File: src/rtl/shift_feeder_if.sv
// Handshake and serial-output bundle for shift_feeder.
// master: upstream word source / serial consumer side; slave: the feeder itself.
interface shift_feeder_if #(
  parameter int unsigned WIDTH = 5
) ();
  logic [WIDTH-1:0] din;
  logic             din_valid;
  logic             din_ready;
  logic             sout;
  logic             sout_en;
  logic             busy;
  logic             done;

  modport master (
    output din, din_valid,
    input  din_ready, sout, sout_en, busy, done
  );

  modport slave (
    input  din, din_valid,
    output din_ready, sout, sout_en, busy, done
  );
endinterface

File: src/rtl/shift_feeder.sv
// Parallel-to-serial feeder for a downstream serial shift register.
// Accepts a WIDTH-bit word on a valid/ready handshake and emits it one bit per
// DIV-clock bit-period, strobing sout_en in the first clock of each period.
// Optional feature: define SHIFT_FEEDER_PARITY_EN to append an even-parity bit
// (extra PAR bit-period, done moves to the parity strobe).
module shift_feeder #(
  parameter int unsigned WIDTH     = 5,
  parameter int unsigned DIV       = 1,
  parameter int unsigned MSB_FIRST = 1
) (
  input logic           clk,
  input logic           rst,
  shift_feeder_if.slave bus
);

  localparam logic [4:0] LastBit = 5'(WIDTH - 1);
  localparam logic [7:0] LastDiv = 8'(DIV - 1);

`ifdef SHIFT_FEEDER_PARITY_EN
  typedef enum logic [1:0] {StIdle, StShift, StPar} state_e;
`else
  typedef enum logic [1:0] {StIdle, StShift} state_e;
`endif

  state_e           state_q;
  logic [WIDTH-1:0] hold_q;   // bits still to be emitted, next one at the head
  logic [4:0]       bit_q;
  logic [7:0]       div_q;
  logic             sout_q;
  logic             sout_en_q;
  logic             busy_q;
  logic             done_q;
  logic             ready_q;
`ifdef SHIFT_FEEDER_PARITY_EN
  logic             parity_q;
`endif

  // Bit emitted first from a word, depending on bit order.
  function automatic logic head(input logic [WIDTH-1:0] w);
    return (MSB_FIRST != 0) ? w[WIDTH-1] : w[0];
  endfunction

  // Drop the head bit so the following bit becomes the head.
  function automatic logic [WIDTH-1:0] advance(input logic [WIDTH-1:0] w);
    return (MSB_FIRST != 0) ? (w << 1) : (w >> 1);
  endfunction

  assign bus.din_ready = ready_q;
  assign bus.sout      = sout_q;
  assign bus.sout_en   = sout_en_q;
  assign bus.busy      = busy_q;
  assign bus.done      = done_q;

  // Control FSM with registered outputs; strobes default low every clock.
  always_ff @(posedge clk) begin
    if (rst) begin
      state_q   <= StIdle;
      hold_q    <= '0;
      bit_q     <= '0;
      div_q     <= '0;
      sout_q    <= 1'b0;
      sout_en_q <= 1'b0;
      busy_q    <= 1'b0;
      done_q    <= 1'b0;
      ready_q   <= 1'b1;
`ifdef SHIFT_FEEDER_PARITY_EN
      parity_q  <= 1'b0;
`endif
    end else begin
      sout_en_q <= 1'b0;
      done_q    <= 1'b0;
      unique case (state_q)
        StIdle: begin
          if (bus.din_valid && ready_q) begin
            state_q   <= StShift;
            hold_q    <= advance(bus.din);
            sout_q    <= head(bus.din);
            sout_en_q <= 1'b1;
            busy_q    <= 1'b1;
            ready_q   <= 1'b0;
            bit_q     <= '0;
            div_q     <= '0;
`ifdef SHIFT_FEEDER_PARITY_EN
            parity_q  <= ^bus.din;
`else
            done_q    <= (LastBit == 5'd0);
`endif
          end
        end
        StShift: begin
          if (div_q == LastDiv) begin
            div_q <= '0;
            if (bit_q == LastBit) begin
`ifdef SHIFT_FEEDER_PARITY_EN
              state_q   <= StPar;
              sout_q    <= parity_q;
              sout_en_q <= 1'b1;
              done_q    <= 1'b1;
`else
              state_q   <= StIdle;
              sout_q    <= 1'b0;
              busy_q    <= 1'b0;
              ready_q   <= 1'b1;
              bit_q     <= '0;
`endif
            end else begin
              bit_q     <= bit_q + 5'd1;
              sout_q    <= head(hold_q);
              hold_q    <= advance(hold_q);
              sout_en_q <= 1'b1;
`ifndef SHIFT_FEEDER_PARITY_EN
              done_q    <= ((bit_q + 5'd1) == LastBit);
`endif
            end
          end else begin
            div_q <= div_q + 8'd1;
          end
        end
`ifdef SHIFT_FEEDER_PARITY_EN
        StPar: begin
          if (div_q == LastDiv) begin
            state_q <= StIdle;
            div_q   <= '0;
            bit_q   <= '0;
            sout_q  <= 1'b0;
            busy_q  <= 1'b0;
            ready_q <= 1'b1;
          end else begin
            div_q <= div_q + 8'd1;
          end
        end
`endif
        default: state_q <= StIdle;
      endcase
    end
  end

endmodule

File: src/flat_wrapper.sv
// flat-port wrapper written by rule: the top's interface ports become plain ports
module shift_feeder_flat 
#(
  parameter int unsigned WIDTH     = 5,
  parameter int unsigned DIV       = 1,
  parameter int unsigned MSB_FIRST = 1
)
  (clk, rst, bus_din, bus_din_valid, bus_din_ready, bus_sout, bus_sout_en, bus_busy, bus_done);
  shift_feeder_if #(.WIDTH(WIDTH)) bus_i ();
  input logic clk;
  input logic rst;
  input wire logic [$bits(bus_i.din)-1:0] bus_din;
  input wire logic [$bits(bus_i.din_valid)-1:0] bus_din_valid;
  output wire logic [$bits(bus_i.din_ready)-1:0] bus_din_ready;
  output wire logic [$bits(bus_i.sout)-1:0] bus_sout;
  output wire logic [$bits(bus_i.sout_en)-1:0] bus_sout_en;
  output wire logic [$bits(bus_i.busy)-1:0] bus_busy;
  output wire logic [$bits(bus_i.done)-1:0] bus_done;
  assign bus_i.din = bus_din;
  assign bus_i.din_valid = bus_din_valid;
  assign bus_din_ready = bus_i.din_ready;
  assign bus_sout = bus_i.sout;
  assign bus_sout_en = bus_i.sout_en;
  assign bus_busy = bus_i.busy;
  assign bus_done = bus_i.done;
  shift_feeder #(.WIDTH(WIDTH), .DIV(DIV), .MSB_FIRST(MSB_FIRST)) u_core (.clk(clk), .rst(rst), .bus(bus_i));
endmodule
File: config.mk
export PLATFORM = ihp-sg13g2
export DESIGN_NAME = shift_feeder_flat
export DESIGN_NICKNAME = d
export VERILOG_FILES = /design/src/rtl/shift_feeder_if.sv /design/src/rtl/shift_feeder.sv /design/src/flat_wrapper.sv
export SDC_FILE = /design/constraint.sdc
export NUM_CORES = 1
export LEC_CHECK = 0
export ABC_CLOCK_PERIOD_IN_PS = 3300
export CORE_AREA = 24 24 87 90
export CTS_CLUSTER_DIAMETER = 200
export CTS_CLUSTER_SIZE = 6
export DETAILED_ROUTE_END_ITERATION = 7
export DIE_AREA = 0 0 111 114
export DONT_BUFFER_PORTS = 1
export PLACE_DENSITY = 0.76
export SKIP_CTS_REPAIR_TIMING = 1
export SYNTH_ARGS = -nofsm -noshare
export SYNTH_HDL_FRONTEND = slang
export SYNTH_SLANG_ARGS = --single-unit
File: constraint.sdc
create_clock -name clk -period 3.3 [get_ports clk]
set_clock_uncertainty 0.15 [all_clocks]
set_input_delay 0.66 -clock clk [delete_from_list [all_inputs] [get_ports clk]]
set_output_delay 0.66 -clock clk [all_outputs]
set_load 0.1 [all_outputs]
==> results of run 1 <==
-- Yosys cell counts --
| master | instances | area (sq um) |
|---|---|---|
| dfrbpq_1 | 22 | 1080 |
| and2_1 | 10 | 90.7 |
| nand2_1 | 10 | 72.6 |
| nand3_1 | 10 | 90.7 |
| nor2_1 | 10 | 72.6 |
| a21oi_1 | 7 | 63.5 |
| mux2_1 | 7 | 127 |
| nand4_1 | 6 | 65.3 |
| nor3_1 | 6 | 54.4 |
| o21ai_1 | 6 | 54.4 |
| a22oi_1 | 5 | 54.2 |
| nand2b_1 | 5 | 45.4 |
| buf_1 | 4 | 29.0 |
| nor2b_1 | 4 | 36.3 |
| inv_1 | 3 | 16.3 |
| or4_1 | 3 | 43.5 |
| and4_1 | 2 | 29.0 |
| nand3b_1 | 2 | 25.4 |
| nor4_1 | 2 | 21.8 |
| nor4_2 | 2 | 43.5 |
| xnor2_1 | 2 | 29.0 |
| a221oi_1 | 1 | 14.5 |
| buf_2 | 1 | 9.07 |
| buf_4 | 1 | 14.5 |
| mux2_2 | 1 | 20.0 |
| or2_1 | 1 | 9.07 |
| or2_2 | 1 | 10.9 |
| tiehi | 1 | 7.26 |
| xor2_1 | 1 | 14.5 |
-- layer usage --
| layer | vias up | part of all wire [%] | track usage [%] |
|---|---|---|---|
| Metal4 | 0 | 2.8 | 0 |
| Metal3 | 19 | 41 | 6.65 |
| Metal2 | 463 | 56 | 13.4 |
| Metal5 | - | 0 | 0 |
| Metal1 | 536 | - | - |
-- stage by stage --
| step | total power [mW] | setup slack [ns] |
|---|---|---|
| final | 0.521 | 1.63 |
| after global routing | 0.543 | 1.55 |
| after CTS | 0.523 | 1.61 |
| after detailed placement | 0.438 | 1.74 |
| after global placement | 0.436 | 1.77 |
| after floorplan | 0.431 | 1.86 |
-- how the worst min path moves through the flow --
stage / end / slack, ns / start / depth (start not counted)
floorplan: u_core.bit_q[4] / 0.13 / u_core.bit_q[4] / 2
global placement: u_core.bit_q[4] / 0.17 / u_core.bit_q[4] / 2
detailed placement: u_core.bit_q[4] / 0.18 / u_core.bit_q[4] / 2
CTS: u_core.bit_q[4] / 0.20 / u_core.bit_q[4] / 2
global route: u_core.bit_q[4] / 0.22 / u_core.bit_q[4] / 2
finish: u_core.bit_q[4] / 0.20 / u_core.bit_q[4] / 2
-- sequential cells by signal, indices dropped and copies added (netlist names) --
signal,cells
u_core.hold_q,4
u_core.div_q,8
u_core.bus.sout_en,1
u_core.bus.sout,1
u_core.bus.done,1
u_core.bus.din_ready,1
u_core.state_q,1
u_core.bit_q,5
-- layout make-up --
type,count,area [sq um]
Clock buffer,5,45.4
Clock inverter,2,10.9
Fill cell,195,1360
Inverter,3,16.3
Multi-Input combinational cell,104,1090
Sequential cell,22,1080
Tie cell,22,160
Timing Repair Buffer,6,43.5
-- cell families (layout without fill, tap and decap cells) --
kind of cell,Yosys count,after routing
buffers and inverters,9,16
multiplexers,8,8
flip-flops,22,22
AND/OR/NAND/NOR,74,74
AO/OA/AOI/OAI,19,19
other,1,22
XOR/XNOR,3,3
-- power breakdown --
part           switching [mW]  internal, mW  total, mW
logic                  0.0264        0.0162     0.0425
clock network          0.0566        0.0322     0.0888
registers              0.0192         0.370      0.390
==> summary.md, run 1 <==
| Metric | Value |
|---|---|
| CP Max Fanout | `6` |
| Yosys cell types | `29` |
| Fraction of layout cells with a size suffix above 1 | `5.49%` |
| Routed wire per std cell | `~24 um` |
| Tcrit/Tclk final | `50.7%` |
| Status | `complete, no violations` |
| Mean post-synth cell area | `around 16 sq um` |
| Largest family of logic cells by synthesized area | `simple AND/OR/NAND/NOR gates` |
| Routed Antenna Nets | `0` |
| DRT iter0 DRCs | `96` |
| First-pass DRT Iterations | `4` |
| Worst path depth | `1` |
| Row Count | `16` |
| Warnings from Yosys | `1` |
| CP bufs+invs | `1` |
| Fmax | `597 MHz` |
| Sequential fraction of the synthesis area | `48.1%` |
| Area post-placement | `2390 sq um` |
| CP max stage delay | `roughly 0.42 ns` |
| Die width | `~110 um` |
| CP Capture Type | `primary output` |
| Htree depth | `2` |
| Netlist Area Pre-Place | `2240 sq um` |
| Critical path launch point type | `flip-flop` |
| Flops & latches, synth | `22` |
| Clock slew seen by the registers of the worst setup and hold paths | `0.07 ns` |
| CP Class | `reg2out` |
| Mux cell area share after synthesis | `6.55%` |
| Setup TNS Final | `0 ns` |
| First-pass GRT wire length | `6640 um` |
| Routability cong. | `0.469` |
| Initial antenna violation count | `0` |
| Reg2Reg Launch Point | `u_core.bus.din_ready` |
| Fin. max-slew vios | `0` |
| Clock tree buffer depth | `2` |
| CTS Root Cell | `buf_2` |
| CTS tree | `done` |
| Simple-gate portion of the synthesized area | `31.7%` |
| Layout Utilization | `about 64%` |
| Fin nets | `172` |
| Metal2 WL | `roughly 2200 um` |
| WP data arrival | `0.86 ns` |
| Post-synthesis compound-gate area fraction | `8.33%` |
| Worst reg-to-reg path cell count | `4` |
| Tap Cells | `0` |
| Metal3 routed WL | `1610 um` |
| Crit path time final | `1.67 ns` |
| ANT cells | `0` |
| Final hold vios | `0` |
| Finish-stage setup viols | `0` |
| Worst hold slack | `between 0.2 and 0.25 ns` |
| Total die area | `12700 sq um` |
| Synth-to-Final Area Change | `8.90%` |
| Slew @ Worst Pin | `0.496 ns` |
| Hold WC Path Type | `reg2reg` |
| Worst path cell trace | `buf_1` |
| Clock latency on the worst-skew pair | `0.20 ns` |
| Drc violations | `0` |
| Max-fanout violation count | `0` |
| CP top delay family | `buffers and inverters` |
| Maximum vdd drop | `approximately 0.0024 V` |
| Mapped Cells | `136` |
| Initial core utilization | `59.0%` |
| Crit Reg-Reg Endpoint | `u_core.hold_q[2]` |
| Most frequent cells in the layout | `22 x dfrbpq_1, 22 x tiehi` |
| GRT Total Usage | `4.77%` |
| RSZ-0062 raised after global routing | `false` |
| Placed cells | `157` |
| TritonCTS buffer count | `5` |
| Leak | `94.9 nW` |
| Total Wirelength | `~3900 um` |
| Wire length on Metal4 | `111 um` |
| Top Ports | `13` |
| IO Port Bufs | `0` |
| Die span in y | `114 um` |
| Num Clock Sinks | `22` |
| Max Cap Viol | `0` |
| Post-Layout Cell Count | `about 160` |
| CP max stage cell | `buf_1` |
| R2R setup slack | `1.71 ns` |
| Total congestion overflow | `0` |
| Vias per inst | `between 6 and 7` |
| Worst endpoint required time | `2.49 ns` |
| Core area | `3800 sq um` |
| Pin count of the biggest net entering global routing | `18` |
| Max-slew headroom | `80.2%` |
| XOR/XNOR Fraction of Synth Area | `1.94%` |
| Worst Setup SP | `u_core.state_q[0]` |
| DP HPWL | `3050 um` |
| Worst setup path endpoint | `bus_busy` |
| Total number of vias | `between 1000 and 1500` |
| Power Density | `213 nW/um^2` |
| Design Area, Final | `about 2400 sq um` |
| Vias in the first global route | `1042` |
Power figures use the tool's default switching activity.
==> run 2, diff against run 1 <==
--- a/config.mk
+++ b/config.mk
@@ -5,7 +5,7 @@
 export SDC_FILE = /design/constraint.sdc
 export NUM_CORES = 1
 export LEC_CHECK = 0
-export ABC_CLOCK_PERIOD_IN_PS = 3300
+export ABC_CLOCK_PERIOD_IN_PS = 1710
 export CORE_AREA = 24 24 87 90
 export CTS_CLUSTER_DIAMETER = 200
 export CTS_CLUSTER_SIZE = 6
==> constraint.sdc (replaced) <==
create_clock -name clk -period 1.71 [get_ports clk]
set_clock_uncertainty 0.15 [all_clocks]
set_input_delay 0.342 -clock clk [delete_from_list [all_inputs] [get_ports clk]]
set_output_delay 0.342 -clock clk [all_outputs]
set_load 0.1 [all_outputs]
==> summary.md, run 2 (synthesis gave the netlist of run 1 again) <==
| Metric | Value |
|---|---|
| Clock slew seen by the registers of the worst setup and hold paths | `0.07 ns (about the same)` |
| Tap Cells | `0 (unchanged)` |
| Reg2Reg Launch Point | `u_core.div_q[0]` |
| Slew @ Worst Pin | `0.439 ns (-0.0572 ns)` |
| Initial core utilization | `59.0% (unchanged)` |
| Pin count of the biggest net entering global routing | `18 (unchanged)` |
| CTS tree | `done` |
| TritonCTS buffer count | `5 (unchanged)` |
| CP Capture Type | `flip-flop` |
| Vias in the first global route | `994 (-4.6%)` |
| Clock latency on the worst-skew pair | `0.20 ns (about the same)` |
| Worst endpoint required time | `1.63 ns (-0.86 ns)` |
| Top Ports | `13 (unchanged)` |
| DRT iter0 DRCs | `102 (+6.3%)` |
| Total number of vias | `1017 (-0.098%)` |
| Routed Antenna Nets | `0 (unchanged)` |
| IO Port Bufs | `0 (unchanged)` |
| Final hold vios | `0 (unchanged)` |
| Total Wirelength | `3670 um (-6.7%)` |
| First-pass GRT wire length | `6030 um (-9.1%)` |
| Top Registers | `u_core.div_q: 8 flops, u_core.bit_q: 5 flops, u_core.hold_q: 4 flops` |
| Vias per inst | `6.16 (-0.70%)` |
| Most frequent cells in the layout | `22 x dfrbpq_1, 22 x tiehi` |
| CP Max Fanout | `7 (+1)` |
| Hold WC Path Type | `in2reg` |
| Setup TNS Final | `0 ns (unchanged)` |
| Power Density | `409 nW/um^2 (+92%)` |
| ANT cells | `0 (unchanged)` |
| Biggest register | `u_core.div_q` |
| Layout Utilization | `64.6% (+0.38 points)` |
| Fin. max-slew vios | `0 (unchanged)` |
| Die span in y | `114 um (unchanged)` |
| Initial antenna violation count | `0 (unchanged)` |
| Core area | `3800 sq um (unchanged)` |
| CP max stage cell | `nor4_2` |
| Max-fanout violation count | `0 (unchanged)` |
| DP HPWL | `2860 um (-5.9%)` |
| Worst path cell trace | `nor4_2 -> nand3_1 -> buf_1 -> or2_2 -> a22oi_1` |
| Max-slew headroom | `82.5% (+2.3 points)` |
| Wire length on Metal4 | `110 um (-0.90%)` |
| Row Count | `16 (unchanged)` |
| Routability cong. | `0.468 (-0.17%)` |
| CTS Root Cell | `buf_2` |
| Leak | `92.5 nW (-2.5%)` |
| Clock tree buffer depth | `2 (unchanged)` |
| Maximum vdd drop | `0.00305 V (+26%)` |
| Synth-to-Final Area Change | `9.55%` |
| First-pass DRT Iterations | `4 (unchanged)` |
| Fraction of layout cells with a size suffix above 1 | `6.06% (+0.57 points)` |
| CP max stage delay | `0.26 ns (-0.16 ns)` |
| Metal3 routed WL | `1430 um (-11%)` |
| Die width | `111 um (unchanged)` |
| GRT Total Usage | `4.38% (-0.39 points)` |
| Total congestion overflow | `0 (unchanged)` |
| Fin nets | `173 (+0.58%)` |
| Status | `complete, no violations` |
| Drc violations | `0 (unchanged)` |
| Metal2 WL | `2130 um (-3.6%)` |
| WP data arrival | `1.28 ns (+0.42 ns)` |
| Total die area | `12700 sq um (unchanged)` |
| Routed wire per std cell | `22.2 um (-7.3%)` |
| RSZ-0062 raised after global routing | `false` |
| Num Clock Sinks | `22 (unchanged)` |
| Hold_sp | `rst` |
| Worst Setup SP | `u_core.div_q[0]` |
| Max FFs per register | `8 (unchanged)` |
| Max Cap Viol | `0 (unchanged)` |
| CP Class | `reg2reg` |
| Tcrit/Tclk final | `79.4%` |
| Fillcell total | `200 (+2.6%)` |
| Htree depth | `2 (unchanged)` |
| Finish-stage setup viols | `0 (unchanged)` |
| Crit path time final | `approximately 1.4 ns` |
| Critical path launch point type | `flip-flop` |
| Fmax | `736 MHz` |
[run 2: changes by cell type in the layout (fill, tap and decap cells not counted), sizes merged]
| cell | before | now |
|---|---|---|
| buf | 11 | 12 |
[run 2: cell type report]
cell class / instances / area [sq um] / share of cell area [%]
multi-input combinational: 104 / 1090 / 44.3
tie: 22 / 160 / 6.50
timing repair buffer: 7 / 58.1 / 2.36
clock inverter: 2 / 10.9 / 0.443
clock buffer: 5 / 45.4 / 1.85
inverter: 3 / 16.3 / 0.665
sequential: 22 / 1080 / 43.9
[run 2: power by group]
group          internal (mW)  switching (mW)  total (mW)
clock network         0.0619           0.107       0.169
registers              0.715          0.0289       0.744
logic                 0.0332          0.0589      0.0921
total                  0.810           0.194        1.00
[run 2: critical path: cells and delay by family, from the launching register on]
family	cells	cell delay, ns
flops	1	0.25
compound gates	1	0.07
simple gates	3	0.60
buf+inv	1	0.16
[run 2: path summary, 6_finish.rpt]
kind / endpoint / slack (ns) / cells past startpoint
setup / recovery: u_core.bus.din_ready / 0.35 / 5
setup reg to reg: u_core.bus.din_ready / 0.35 / 5
hold / removal: u_core.div_q[5] / 0.04 / 1
hold reg to reg: u_core.bit_q[4] / 0.17 / 2
[run 2: layer usage]
metal	share of wire (%)	track usage [%]	vias up
Metal1	-	-	540
Metal2	58	12.5	450
Metal3	39	5.97	27
Metal4	3.0	0	0
Metal5	0	0	-
[run 2: stage by stage]
stage | setup WS [ns] | total power [mW] | hold WS (ns) | instance area, sq um | instances
2_1_floorplan | 0.303 | 0.832 | 0.132 | 2400 | 157
3_3_place_gp | 0.466 | 0.845 | 0.156 | 2400 | 158
3_5_place_dp | 0.388 | 0.848 | 0.155 | 2400 | 158
4_1_cts | 0.369 | 1.01 | 0.0423 | 2460 | 165
5_1_grt | 0.221 | 1.04 | 0.0262 | 2460 | 165
6_report | 0.352 | 1.00 | 0.0366 | 2460 | 165
